==> src/rtl/uart_pkg.sv <==
// Shared UART definitions: default constants, the baud divisor helper and
// the generator state encoding.
package uart_pkg;

  localparam int unsigned OVERSAMPLE_DEFAULT = 16;
  localparam int unsigned DIV_MIN            = 2;

  typedef enum logic {
    ST_IDLE = 1'b0,
    ST_RUN  = 1'b1
  } state_e;

  // Clocks per oversample tick as a fixed-point value with frac_w fractional
  // bits, rounded to nearest. The caller splits it into integer and fraction.
  function automatic logic [63:0] default_div(input logic [63:0] clk_freq,
                                              input logic [63:0] baud_rate,
                                              input logic [63:0] oversample,
                                              input int unsigned frac_w);
    logic [63:0] den;
    den = baud_rate * oversample;
    return ((clk_freq << frac_w) + (den >> 1)) / den;
  endfunction

endpackage

==> src/rtl/baud_phase_counter.sv <==
// Cycle counter and fractional accumulator for one oversample period.
// A period lasts D cycles, or D+1 when acc + F carries out of FRAC_WIDTH bits.
module baud_phase_counter #(
  parameter int unsigned DIV_WIDTH  = 16,
  parameter int unsigned FRAC_WIDTH = 4
) (
  input  logic                  clk_i,
  input  logic                  rst_ni,
  input  logic                  clear_i,
  input  logic                  load_i,
  input  logic                  run_i,
  input  logic [DIV_WIDTH-1:0]  div_int_i,
  input  logic [FRAC_WIDTH-1:0] div_frac_i,
  output logic                  period_end_o
);

  localparam logic [DIV_WIDTH:0] CNT_ONE = (DIV_WIDTH + 1)'(1);

  logic [DIV_WIDTH:0]    cnt_q, cnt_d;
  logic [DIV_WIDTH:0]    cnt_last;
  logic [FRAC_WIDTH-1:0] acc_q, acc_d;
  logic [FRAC_WIDTH:0]   acc_sum;

  // acc_q holds the accumulator as it stood at the start of this period, so
  // the carry (and hence this period's length) is stable for the whole period.
  assign acc_sum      = {1'b0, acc_q} + {1'b0, div_frac_i};
  assign cnt_last     = {1'b0, div_int_i} + {{DIV_WIDTH{1'b0}}, acc_sum[FRAC_WIDTH]} - CNT_ONE;
  assign period_end_o = run_i && (cnt_q == cnt_last);

  // Next-state for counter and accumulator; load restarts the fraction sequence.
  always_comb begin
    cnt_d = cnt_q;
    acc_d = acc_q;
    if (clear_i) begin
      cnt_d = '0;
      acc_d = '0;
    end else if (run_i) begin
      if (cnt_q == cnt_last) begin
        cnt_d = '0;
        acc_d = acc_sum[FRAC_WIDTH-1:0];
      end else begin
        cnt_d = cnt_q + CNT_ONE;
      end
    end
    if (load_i) begin
      acc_d = '0;
    end
  end

  // Counter and accumulator registers.
  always_ff @(posedge clk_i or negedge rst_ni) begin
    if (!rst_ni) begin
      cnt_q <= '0;
      acc_q <= '0;
    end else begin
      cnt_q <= cnt_d;
      acc_q <= acc_d;
    end
  end

endmodule

==> src/rtl/baud_tick_gen.sv <==
// Programmable fractional baud tick generator: IDLE/RUN control, divisor
// handshake with bit-boundary update, tick index and registered strobes.
module baud_tick_gen
  import uart_pkg::*;
#(
  parameter int unsigned CLK_FREQ   = 100000000,
  parameter int unsigned BAUD_RATE  = 115200,
  parameter int unsigned OVERSAMPLE = OVERSAMPLE_DEFAULT,
  parameter int unsigned DIV_WIDTH  = 16,
  parameter int unsigned FRAC_WIDTH = 4
) (
  input  logic                  i_clk,
  input  logic                  i_rst_n,
  input  logic                  i_enable,
  input  logic                  i_sync,
  input  logic [DIV_WIDTH-1:0]  i_div_int,
  input  logic [FRAC_WIDTH-1:0] i_div_frac,
  input  logic                  i_div_valid,
  output logic                  o_div_ready,
  output logic                  o_div_err,
  output logic                  o_os_tick,
  output logic                  o_mid_tick,
  output logic                  o_bit_tick,
  output logic                  o_baud_clk
);

  localparam int unsigned IDX_W = $clog2(OVERSAMPLE);
  localparam logic [63:0] DEF_FIX =
    default_div(64'(CLK_FREQ), 64'(BAUD_RATE), 64'(OVERSAMPLE), FRAC_WIDTH);
  localparam logic [DIV_WIDTH-1:0]  DEF_INT    = DEF_FIX[FRAC_WIDTH +: DIV_WIDTH];
  localparam logic [FRAC_WIDTH-1:0] DEF_FRAC   = DEF_FIX[FRAC_WIDTH-1:0];
  localparam logic [IDX_W-1:0]      IDX_LAST   = IDX_W'(OVERSAMPLE - 1);
  localparam logic [IDX_W-1:0]      IDX_PREMID = IDX_W'(OVERSAMPLE / 2 - 1);
  localparam logic [IDX_W-1:0]      IDX_ONE    = IDX_W'(1);

  state_e                state_q, state_d;
  logic                  run, clear, fire, mid_fire, bit_fire, apply;
  logic                  accept, bad_div;
  logic [IDX_W-1:0]      idx_q, idx_d;
  logic                  os_q, mid_q, bit_q, baud_q, err_q;
  logic                  pend_q;
  logic [DIV_WIDTH-1:0]  div_int_q, pend_int_q;
  logic [FRAC_WIDTH-1:0] div_frac_q, pend_frac_q;

  // Sync only matters in RUN; it and any state change restart the bit phase.
  assign run      = (state_q == ST_RUN) && i_enable && !i_sync;
  assign clear    = (state_q != state_d) || ((state_q == ST_RUN) && i_enable && i_sync);
  assign mid_fire = fire && (idx_q == IDX_PREMID);
  assign bit_fire = fire && (idx_q == IDX_LAST);
  assign apply    = pend_q && ((state_q == ST_IDLE) || bit_fire);
  assign accept   = i_div_valid && !pend_q;
  assign bad_div  = i_div_int < DIV_WIDTH'(DIV_MIN);

  baud_phase_counter #(
    .DIV_WIDTH (DIV_WIDTH),
    .FRAC_WIDTH(FRAC_WIDTH)
  ) u_phase (
    .clk_i       (i_clk),
    .rst_ni      (i_rst_n),
    .clear_i     (clear),
    .load_i      (apply),
    .run_i       (run),
    .div_int_i   (div_int_q),
    .div_frac_i  (div_frac_q),
    .period_end_o(fire)
  );

  // Next-state logic: IDLE while disabled, RUN while enabled.
  always_comb begin
    state_d = state_q;
    case (state_q)
      ST_IDLE: if (i_enable)  state_d = ST_RUN;
      ST_RUN:  if (!i_enable) state_d = ST_IDLE;
      default: state_d = ST_IDLE;
    endcase
  end

  // Tick index advances once per oversample tick and wraps at the bit boundary.
  always_comb begin
    idx_d = idx_q;
    if (clear) begin
      idx_d = '0;
    end else if (fire) begin
      idx_d = bit_fire ? '0 : idx_q + IDX_ONE;
    end
  end

  // State, tick index and strobe registers.
  always_ff @(posedge i_clk or negedge i_rst_n) begin
    if (!i_rst_n) begin
      state_q <= ST_IDLE;
      idx_q   <= '0;
      os_q    <= 1'b0;
      mid_q   <= 1'b0;
      bit_q   <= 1'b0;
      baud_q  <= 1'b0;
    end else begin
      state_q <= state_d;
      idx_q   <= idx_d;
      os_q    <= fire;
      mid_q   <= mid_fire;
      bit_q   <= bit_fire;
      if (clear) begin
        baud_q <= 1'b0;
      end else if (mid_fire || bit_fire) begin
        baud_q <= ~baud_q;
      end
    end
  end

  // Divisor handshake: reject D < DIV_MIN, hold one request until it can apply.
  always_ff @(posedge i_clk or negedge i_rst_n) begin
    if (!i_rst_n) begin
      err_q       <= 1'b0;
      pend_q      <= 1'b0;
      pend_int_q  <= '0;
      pend_frac_q <= '0;
      div_int_q   <= DEF_INT;
      div_frac_q  <= DEF_FRAC;
    end else begin
      err_q <= accept && bad_div;
      if (apply) begin
        div_int_q  <= pend_int_q;
        div_frac_q <= pend_frac_q;
        pend_q     <= 1'b0;
      end else if (accept && !bad_div) begin
        pend_int_q  <= i_div_int;
        pend_frac_q <= i_div_frac;
        pend_q      <= 1'b1;
      end
    end
  end

  assign o_div_ready = ~pend_q;
  assign o_div_err   = err_q;
  assign o_os_tick   = os_q;
  assign o_mid_tick  = mid_q;
  assign o_bit_tick  = bit_q;
  assign o_baud_clk  = baud_q;

endmodule

==> config.mk <==
export PLATFORM = ihp-sg13g2
export DESIGN_NAME = baud_tick_gen
export DESIGN_NICKNAME = d
export VERILOG_FILES = /design/src/rtl/uart_pkg.sv /design/src/rtl/baud_phase_counter.sv /design/src/rtl/baud_tick_gen.sv
export SDC_FILE = /design/constraint.sdc
export NUM_CORES = 1
export LEC_CHECK = 0
export ABC_AREA = 1
export BUFFER_PORTS_ARGS = -buffer_cell sg13g2_buf_2
export CAP_MARGIN = 20
export CORE_UTILIZATION = 55
export DETAILED_ROUTE_END_ITERATION = 8
export GPL_TIMING_DRIVEN = 0
export PLACE_DENSITY_LB_ADDON = 0.2
export SETUP_SLACK_MARGIN = 0.1
export SLEW_MARGIN = 20
export SYNTH_ARGS = -nofsm -noshare
export SYNTH_HDL_FRONTEND = slang
export SYNTH_SLANG_ARGS = --single-unit
==> constraint.sdc <==
create_clock -name i_clk -period 5 [get_ports i_clk]
set_input_delay 1 -clock i_clk [delete_from_list [all_inputs] [get_ports i_clk]]
set_output_delay 1 -clock i_clk [all_outputs]
set_load 0.1 [all_outputs]
==> PnR_summary.wiki, run 1 <==
{| class="wikitable"
! Metric !! Value
|-
| Status || finished with violations
|-
| Violated checks || fanout limit
|-
| End-of-flow core utilization || 63.2%
|-
| Vias in the first global route || 3104
|-
| Share of post-route cells with drive strength above 1 || 13.8%
|-
| Count of final hold-check violations || 0
|-
| Number of pins with negative max-slew slack in the final report || 0
|-
| Area growth from synthesis to final layout || 13.0%
|-
| RSZ-0062 raised after global routing || no
|-
| Required time worst endpoint || 5.21 ns
|-
| Avg Cell Area, Syn || around 15 µm²
|-
| Final hold slack || 0.279 ns
|-
| Clk buf depth || 2
|-
| Number of antenna violations at the first check in global routing || 0
|-
| Pwr dens || about 240 mW/mm²
|-
| Overall routed net length || roughly 11 mm
|-
| Crit Path Class || register to register
|-
| Worst setup slack for register-to-register paths || roughly 1.8 ns
|-
| Final clock skew || 0.00548 ns
|-
| Data arrival, critical path || 3.39 ns
|-
| Worst setup slack before clock tree synthesis || 1.83 ns
|-
| Most frequent standard cell in the layout excluding fill and tap cells || nand2_1
|-
| Number of max-fanout violations in the final report || 1
|-
| Post-route minimum period || 3.18 ns
|-
| Post-DR vias/cell || 5.85
|-
| Endpoint type of the worst setup path || register
|-
| Y dimension of the die || ~150 µm
|-
| Number of storage elements in the synthesis netlist || 72
|-
| Global Route Usage Sum || 7.54%
|-
| Syn Inst Count || 441
|-
| Fill cell count || 623
|-
| Fin cells || 520
|-
| Number of distinct standard cells referenced by the synthesized netlist || 27
|-
| Setup total negative slack || 0 ns
|-
| First-pass GRT wire length || ~18 mm
|-
| Transition time at the pin with the least slew margin || between 0.2 and 0.3 ns
|-
| Post-CTS setup buffer count || 0
|-
| Number of violations reported at the end of detailed-routing iteration 0 || 150
|-
| Fraction of the cycle the final worst path needs || 63.6%
|-
| Max Clock Freq || 315 MHz
|-
| Worst path bufs/invs || 3
|-
| Cts hold-fix bufs || 0
|-
| Vias post-DR || 3041
|-
| Commonest cells after routing, fill and taps aside || nand2_1 (92), dfrbpq_1 (72), inv_1 (68), o21ai_1 (43), nor2_1 (34)
|-
| Post-Syn Area || 0.00681 mm²
|-
| Max_cap viols || 0
|-
| Setup Viol. Count Final || 0
|-
| Overall die width || approximately 150 µm
|-
| VDD IR-drop max || between 4000 and 5000 µV
|-
| FF-to-FF Start || div_frac_q[1]
|-
| ANT cells || 0
|-
| Max-Slew Margin vs Limit || about nine tenths
|-
| Pin count of the biggest net entering global routing || 17
|-
| Port Buffers || 30
|-
| Worst setup startpoint || div_frac_q[1]
|-
| Launch instance of the worst min-delay path || idx_q[3]
|-
| Die Footprint || 0.0214 mm²
|-
| Syn Nets || 466
|-
| Total congestion overflow || 0
|-
| Family with the most delay on the worst path || simple AND/OR/NAND/NOR gates
|-
| DRC violations left || 0
|-
| Fraction of the yosys area taken by sequential cells || roughly half
|-
| TritonCTS clock tree || built
|-
| Count of warnings emitted by yosys || 1
|-
| Crit Path Max Fanout || 8
|-
| Area of the core region || 0.0122 mm²
|-
| IO Count || 31
|-
| NumNets Final || 539
|-
| Highest-delay cell along the critical path || nand4_1
|-
| Clk Tree Root Cell || buf_4
|-
| Routed wire length per instance || 21.3 µm
|-
| Post_cts resized || 0
|-
| Crit path setup slack, layout || 1.82 ns
|-
| HPWL after detailed placement || 8.61 mm
|-
| Maximum single-stage delay on the critical path || 0.26 ns
|-
| Clock latency on the worst-skew pair || 0.33 ns
|-
| Worst-path clk slew || 0.03 ns
|-
| Final Wtd Congestion || 0.532
|-
| CTS H-tree lvls || 4
|-
| Leakage power of the design || 321 nW
|-
| Cell-by-cell listing of the critical path || nor2_2 > o21ai_1 > nand2_2 > nand2_2 > nand2_2 > nand4_1 > nor3_2 > nand4_1 > nor3_2 > nand3_1 > nor2_2 > nand3_1 > nand2_1 > nand2_1 > xnor2_1 > nor2b_2 > nand3_1 > a21oi_2 > buf_1 > buf_8 > buf_1 > o21ai_1
|-
| Number of tap cells inserted || 0
|-
| Number of clock buffers inserted by TritonCTS || 17
|-
| Initial standard-cell utilization of the core || 56.0%
|-
| First-pass DRT Iterations || 4
|-
| Site row count || 29
|-
| Post-DRT Antenna Nets || 0
|-
| Number of sinks handled by clock tree synthesis || between 70 and 80
|-
| Class of the tightest hold or removal check || register to register
|-
| Critical path launch point type || register
|-
| Cell count after placement || 495
|}
final timing paths:
kind / end / depth (start not counted)
max: div_int_q[14] / 22
min: o_mid_tick / 1
max reg2reg: div_int_q[14] / 22
min reg2reg: o_mid_tick / 1
max in group asynchronous: div_int_q[15] / 5
min in group asynchronous: u_phase.cnt_q[5] / 2
where the power goes:
part / total [mW] / internal, mW / switching, mW
registers: 1.06 / 0.997 / 0.0656
logic: 0.352 / 0.157 / 0.195
clock network: 0.399 / 0.246 / 0.154
total: 1.81 / 1.40 / 0.414
cells by family (layout without fill, tap and decap cells):
| group | Yosys count | after routing | share of synthesized area, % |
|---|---|---|---|
| AO/OA/AOI/OAI | 57 | 57 | 7.70 |
| multiplexers | 14 | 14 | 3.73 |
| XOR/XNOR | 22 | 22 | 4.69 |
| AND/OR/NAND/NOR | 205 | 205 | 25.5 |
| buffers and inverters | 71 | 150 | 6.53 |
| flip-flops | 72 | 72 | 51.8 |
sequential cells by signal (all words and copies together), names as in the netlist, 4 cells and up:
signal	flops
div_int_q	16
pend_int_q	16
div_frac_q	4
pend_frac_q	4
idx_q	4
u_phase.cnt_q	17
u_phase.acc_q	4
metrics by stage:
step	area [µm²]	power, mW
2_1_floorplan	6810	1.32
5_1_grt	7690	1.90
4_1_cts	7690	1.82
3_5_place_dp	7250	1.42
6_report	7690	1.81
3_3_place_gp	7080	1.39
cell type report:
cell class                 count  area [µm²]  area share, %
multi-input combinational    298        2830           36.9
clock buffer                  17         392           5.10
sequential                    72        3530           45.9
buffer                        10         111           1.44
clock inverter                 8        43.5          0.566
timing repair buffer          54         446           5.81
inverter                      61         334           4.34
cell usage after synthesis (all sizes together):
master | number | share of area [%]
xor2 | 2 | 0.43
nand3 | 25 | 3.3
nor2 | 40 | 4.6
o21ai | 43 | 5.7
buf | 10 | 1.6
nor3 | 7 | 1.5
nand2 | 99 | 11
or2 | 1 | 0.13
and2 | 1 | 0.13
nor2b | 5 | 0.72
nand4 | 20 | 3.2
a21oi | 13 | 1.8
nor4 | 3 | 0.48
dfrbpq | 72 | 52
inv | 61 | 4.9
nand2b | 4 | 0.53
xnor2 | 20 | 4.3
mux2 | 14 | 3.7
a22oi | 1 | 0.16
per-layer routing:
layer   track usage, %  wire length (µm)  share of wire [%]
Metal4               0               309                2.8
Metal3            11.8              4890                 44
Metal5               0                 0                  0
Metal2            19.3              5900                 53
Power figures use the tool's default switching activity.
==> inputs of run 2 (changes only) <==
- ABC_AREA: 1 -> 0
- clock period: 5 -> 2.8 ns (I/O delays scaled with it)
==> PnR_summary.wiki, run 2 <==
{| class="wikitable"
! Metric !! Value
|-
| Overall die width || 152 µm
|-
| Worst setup slack before clock tree synthesis || 0.317 ns
|-
| Fraction of the cycle the final worst path needs || 88.6%
|-
| First-pass GRT wire length || 20.4 mm
|-
| Post-DRT Antenna Nets || 0
|-
| Share of post-route cells with drive strength above 1 || 17.2%
|-
| Setup total negative slack || 0 ns
|-
| Top reg by flops || u_phase.cnt_q
|-
| First-pass DRT Iterations || 4
|-
| Endpoint type of the worst setup path || register
|-
| Total congestion overflow || 0
|-
| RSZ-0062 raised after global routing || no
|-
| Initial standard-cell utilization of the core || a little under three fifths
|-
| Die Footprint || 0.0232 mm²
|-
| Final Wtd Congestion || 0.488
|-
| Routed wire length per instance || 24.3 µm
|-
| Worst setup startpoint || div_int_q[7]
|-
| Post-layout instance area || around 0.0084 mm²
|-
| Overall routed net length || 12.3 mm
|-
| Transition time at the pin with the least slew margin || 0.324 ns
|-
| Crit Path Max Fanout || 8
|-
| Post-synthesis cell type with the largest combined area || dfrbpq_1
|-
| DRC violations left || 0
|-
| Sum of routed wire segments on Metal2 || 6.21 mm
|-
| End-of-flow core utilization || 63.8%
|-
| Worst R2R End || div_int_q[8]
|-
| Metal4 usage || 0.295%
|-
| Number of distinct standard cells referenced by the synthesized netlist || 38
|-
| Leakage power of the design || between 300 and 400 nW
|-
| Required time worst endpoint || 3.02 ns
|-
| Syn Inst Count || between 400 and 500
|-
| Setup Viol. Count Final || 0
|-
| Max-Slew Margin vs Limit || 87.1%
|-
| Status || finished with violations
|-
| Most instantiated cells after synthesis || dfrbpq_1 (72), mux2_1 (44), inv_1 (26)
|-
| Ys flop type || dfrbpq_1
|-
| HPWL after detailed placement || 9.46 mm
|-
| Number of antenna violations at the first check in global routing || 0
|-
| Total length of routed Metal3 wires || roughly 5.4 mm
|-
| Final hold slack || 0.272 ns
|-
| Data arrival, critical path || 2.70 ns
|-
| IO Count || 31
|-
| TritonCTS clock tree || built
|-
| Post-DR vias/cell || 6.35
|-
| Number of pins with negative max-slew slack in the final report || 0
|-
| Fin cells || 505
|-
| Critical Path Sink || div_int_q[8]
|-
| Avg Cell Area, Syn || 17.8 µm²
|-
| Number of violations reported at the end of detailed-routing iteration 0 || 171
|-
| Worst-path clk slew || 0.04 ns
|-
| Metal2 layer usage reported by global route || 19.2%
|-
| DR WL Metal4 || 616 µm
|-
| Vias post-DR || 3207
|-
| Crit path setup slack, layout || about 0.32 ns
|-
| Site row count || 30
|-
| Final clock skew || 0.0142 ns
|-
| Clk Tree Root Cell || buf_4
|-
| Critical path launch point type || register
|-
| Fraction of the yosys area taken by sequential cells || 46.7%
|-
| Commonest cells after routing, fill and taps aside || dfrbpq_1 (72), mux2_1 (44), buf_1 (38), buf_2 (38), inv_1 (34)
|-
| NumNets Final || approximately 520
|-
| Post_cts resized || 0
|-
| CTS H-tree lvls || 4
|-
| Syn Nets || 450
|-
| Cts hold-fix bufs || 0
|-
| Max reg flops || 17
|-
| Number of sinks handled by clock tree synthesis || about 70
|-
| VDD IR-drop max || 4190 µV
|-
| Worst setup slack for register-to-register paths || 0.32 ns
|-
| Area of the core region || 0.0132 mm²
|-
| Fill cell count || approximately 660
|-
| Post-CTS setup buffer count || 0
|-
| Number of clock buffers inserted by TritonCTS || 17
|-
| Global Route Usage Sum || 7.61%
|-
| Max_cap viols || 0
|-
| ANT cells || 0
|-
| Largest registers || u_phase.cnt_q: 17 flops, div_int_q: 16 flops, pend_int_q: 16 flops
|-
| Dominant cell by count in the synthesized netlist || dfrbpq_1
|-
| Vias in the first global route || 3352
|-
| Max Clock Freq || 403 MHz
|-
| Count of final hold-check violations || 0
|-
| Overall power after layout || 3.13 mW
|-
| Area growth from synthesis to final layout || 11.8%
|-
| Crit Path Class || register to register
|-
| Pwr dens || 371 mW/mm²
|-
| FF-to-FF Start || div_int_q[7]
|-
| Post-Syn Area || between 0.007 and 0.008 mm²
|-
| Number of tap cells inserted || 0
|-
| Routing layer with the top usage in global route || Metal2
|-
| Pin count of the biggest net entering global routing || 17
|-
| Number of storage elements in the synthesis netlist || 72
|-
| Clk buf depth || 2
|-
| Count of warnings emitted by yosys || 1
|-
| Post-route minimum period || 2.48 ns
|-
| Class of the tightest hold or removal check || register to register
|-
| Post-DP Area || 0.00801 mm²
|-
| Leading cell types by total area after synthesis || dfrbpq_1 (47%), mux2_1 (11%), o21ai_1 (3.0%), xnor2_1 (2.7%), nand3_1 (2.6%)
|-
| Port Buffers || 30
|-
| Violated checks || fanout limit
|-
| Area share of the largest cell type after synthesis || 46.7%
|-
| Most frequent standard cell in the layout excluding fill and tap cells || dfrbpq_1
|-
| Metal3 track demand over resource in global routing || 11.9%
|-
| Y dimension of the die || 152 µm
|-
| Number of max-fanout violations in the final report || 1
|-
| Clock latency on the worst-skew pair || 0.34 ns
|-
| Cell count after placement || 480
|-
| Worst-case reg-to-reg path depth || 14
|}
run 2: changes by cell type after synthesis, sizes merged, moves of 8 or more:
cell	change
nor2	-13
buf	+23
nand3b	+13
inv	-34
nand2	-77
o21ai	-18
mux2	+35
a22oi	+8
a21oi	+11
run 2: worst min-delay path by stage:
stage	from	end	slack (ns)	depth (start not counted)
after detailed placement	idx_q[3]	o_mid_tick	0.27	1
final	idx_q[3]	o_mid_tick	0.27	1
after global routing	idx_q[3]	o_mid_tick	0.31	1
after global placement	idx_q[3]	o_mid_tick	0.27	1
after floorplan	idx_q[3]	o_mid_tick	0.25	1
after CTS	idx_q[3]	o_mid_tick	0.28	1
run 2: critical path, stage by stage (launching register included):
cell      delay, ns
dfrbpq_1       0.18
buf_8          0.07
buf_1          0.13
or3_1          0.20
nor4_2         0.13
xnor2_1        0.12
nand4_1        0.14
mux2_2         0.19
nor4_2         0.31
nand3_1        0.14
o21ai_1        0.11
buf_8          0.14
buf_16         0.07
buf_1          0.21
mux2_1         0.21
run 2: report_power, final:
part	internal, mW	switching [mW]
clock	0.439	0.287
sequential	1.65	0.102
combinational	0.357	0.301
run 2: area by class of cell:
type	count	area, µm²	share of cell area (%)
plain buffers	33	488	5.78
clock buffers	17	392	4.64
clock inverters	8	43.5	0.516
inverters	27	149	1.76
multi-input cells	293	3390	40.1
flip-flops and latches	72	3530	41.8
repair buffers	55	454	5.37
run 2: layer usage:
metal   vias up  part of all wire, %
Metal2     1411                   51
Metal5        -                 0.20
Metal3       95                   44
Metal4        2                  5.0
Metal1     1699                    -
run 2: logic make-up (layout without fill, tap and decap cells):
kind of cell / after synthesis / count (layout) / share of synthesized area [%]
compound gates: 63 / 63 / 8.29
buf+inv: 60 / 140 / 8.43
mux: 49 / 49 / 11.9
xor+xnor: 22 / 22 / 4.23
simple gates: 159 / 159 / 20.4
flops: 72 / 72 / 46.7
==> inputs of run 3 (changes only) <==
- CORE_ASPECT_RATIO: default -> 2
- SLEW_MARGIN: 20 -> default
==> PnR_summary.wiki, run 3 (synthesized netlist as in run 2, its figures left out) <==
{| class="wikitable"
! Metric !! Value
|-
| Overall die width || 118 µm
|-
| Area of the core region || 0.0134 mm²
|-
| VDD IR-drop max || 9270 µV
|-
| Most frequent standard cell in the layout excluding fill and tap cells || dfrbpq_1
|-
| Vias post-DR || 3358
|-
| Port Buffers || 30
|-
| Die Footprint || 0.0237 mm²
|-
| Number of max-fanout violations in the final report || 1
|-
| HPWL after detailed placement || between 10 and 15 mm
|-
| Overall routed net length || ~14 mm
|-
| Routed wire length per instance || ~27 µm
|-
| Fill cell count || 665
|-
| Pin count of the biggest net entering global routing || 17
|-
| Clock latency on the worst-skew pair || ~0.30 ns
|-
| Number of antenna violations at the first check in global routing || 0
|-
| Crit Path Class || register to register
|-
| Share of post-route cells with drive strength above 1 || 17.1%
|-
| IO Count || 31
|-
| First-pass GRT wire length || 22.0 mm
|-
| Worst-path clk slew || 0.03 ns
|-
| Data arrival, critical path || 2.58 ns
|-
| RSZ-0062 raised after global routing || no
|-
| FF-to-FF Start || div_int_q[7]
|-
| First-pass DRT Iterations || 4
|-
| Clk buf depth || 2
|-
| Total congestion overflow || 0
|-
| Leakage power of the design || 350 nW
|-
| Fraction of the cycle the final worst path needs || approximately 86%
|-
| Launch instance of the worst min-delay path || idx_q[3]
|-
| Commonest cells after routing, fill and taps aside || dfrbpq_1 (72), mux2_1 (44), buf_1 (41), buf_2 (38), inv_1 (34)
|-
| Transition time at the pin with the least slew margin || 0.311 ns
|-
| ANT cells || 0
|-
| Number of pins with negative max-slew slack in the final report || 0
|-
| Global Route Usage Sum || between 8 and 9%
|-
| Worst setup startpoint || div_int_q[7]
|-
| Pwr dens || 413 mW/mm²
|-
| Post-DR vias/cell || ~6.6
|-
| NumNets Final || 527
|-
| Required time worst endpoint || 2.97 ns
|-
| Class of the tightest hold or removal check || register to register
|-
| Area growth from synthesis to final layout || 16.8%
|-
| Crit Path Max Fanout || 8
|-
| Violated checks || fanout limit
|-
| Critical path launch point type || register
|-
| Max_cap viols || 0
|-
| TritonCTS clock tree || built
|-
| Setup total negative slack || 0 ns
|-
| Endpoint type of the worst setup path || register
|-
| Post-route minimum period || 2.41 ns
|-
| Clk Tree Root Cell || buf_8
|-
| Number of sinks handled by clock tree synthesis || 72
|-
| Largest registers || u_phase.cnt_q: 17 flops, div_int_q: 16 flops, pend_int_q: 16 flops
|-
| Top reg by flops || u_phase.cnt_q
|-
| Final clock skew || 0.00878 ns
|-
| Max reg flops || 17
|-
| Status || finished with violations
|-
| Post-DRT Antenna Nets || 0
|-
| Vias in the first global route || approximately 3300
|-
| Number of violations reported at the end of detailed-routing iteration 0 || about 220
|-
| Post_cts resized || 0
|-
| Max Clock Freq || about 410 MHz
|-
| Max-Slew Margin vs Limit || 87.6%
|-
| Initial standard-cell utilization of the core || 56.3%
|-
| DRC violations left || 0
|-
| Final Wtd Congestion || 0.492
|-
| Site row count || 43
|-
| Y dimension of the die || 201 µm
|-
| Number of clock buffers inserted by TritonCTS || 17
|-
| Setup Viol. Count Final || 0
|-
| Overall power after layout || between 3 and 4 mW
|-
| Count of final hold-check violations || 0
|-
| CTS H-tree lvls || 4
|-
| Number of tap cells inserted || 0
|}
==> run 3: cell count changes in the layout (fill, tap and decap cells not counted), sizes merged <==
cell and change:
buf +3
==> run 3: cell type report <==
cell class                 instances  area [µm²]  area share (%)
buffer                            33         488            5.53
clock buffer                      17         749            8.50
clock inverter                     8        43.5           0.494
inverter                          27         149            1.69
multi-input combinational        293        3390            38.4
sequential                        72        3530            40.0
timing repair buffer              58         475            5.39
==> run 3: worst paths after layout <==
check                           endpoint  slack (ns)  cells past startpoint
setup / recovery           div_int_q[13]        0.39                     14
max in group asynchronous   div_int_q[1]        1.60                      4
setup reg to reg           div_int_q[13]        0.39                     14
hold / removal                o_mid_tick        0.27                      1
min in group asynchronous  pend_int_q[6]        0.64                      2
hold reg to reg               o_mid_tick        0.27                      1
==> run 3: worst max-delay path, stage by stage (launching register included) <==
cell	delay (ns)
dfrbpq_1	0.18
buf_8	0.07
buf_1	0.14
or3_1	0.20
nor4_2	0.10
xnor2_1	0.12
nand4_1	0.13
mux2_2	0.18
nor4_2	0.24
nand3_1	0.12
o21ai_1	0.13
buf_8	0.15
buf_16	0.07
buf_1	0.22
mux2_1	0.21
==> run 3: routing by layer <==
layer   up-vias  GRT usage, %  wire (µm)
Metal1     1702             -          -
Metal5        -             0          0
Metal3      113          10.7       4780
Metal2     1543          25.1       8150
Metal4        0         0.466        805
==> run 3: repair_timing <==
action | 4_1_cts | 5_1_grt
endpoints found under the setup margin | 0 | 4
hold buffers | 0 | 0
setup buffers | 0 | 3
==> run 3: per-stage QoR <==
| stage | hold slack (ns) | cell area, µm² | util [%] | setup WS [ns] | instances |
|---|---|---|---|---|---|
| final | 0.273 | 8820 | 65.7 | 0.389 | 508 |
| after global routing | 0.297 | 8820 | 65.7 | 0.170 | 508 |
| after CTS | 0.275 | 8800 | 65.6 | 0.320 | 505 |
| after detailed placement | 0.263 | 8010 | 59.7 | 0.339 | 480 |
| after global placement | 0.262 | 7820 | 58.3 | 0.627 | 455 |
| after floorplan | 0.246 | 7550 | - | 0.882 | 425 |
==> run 3: power breakdown <==
part	internal (mW)	total [mW]	switching [mW]
Clock	0.862	1.22	0.353
Sequential	1.65	1.76	0.113
Combinational	0.357	0.668	0.310
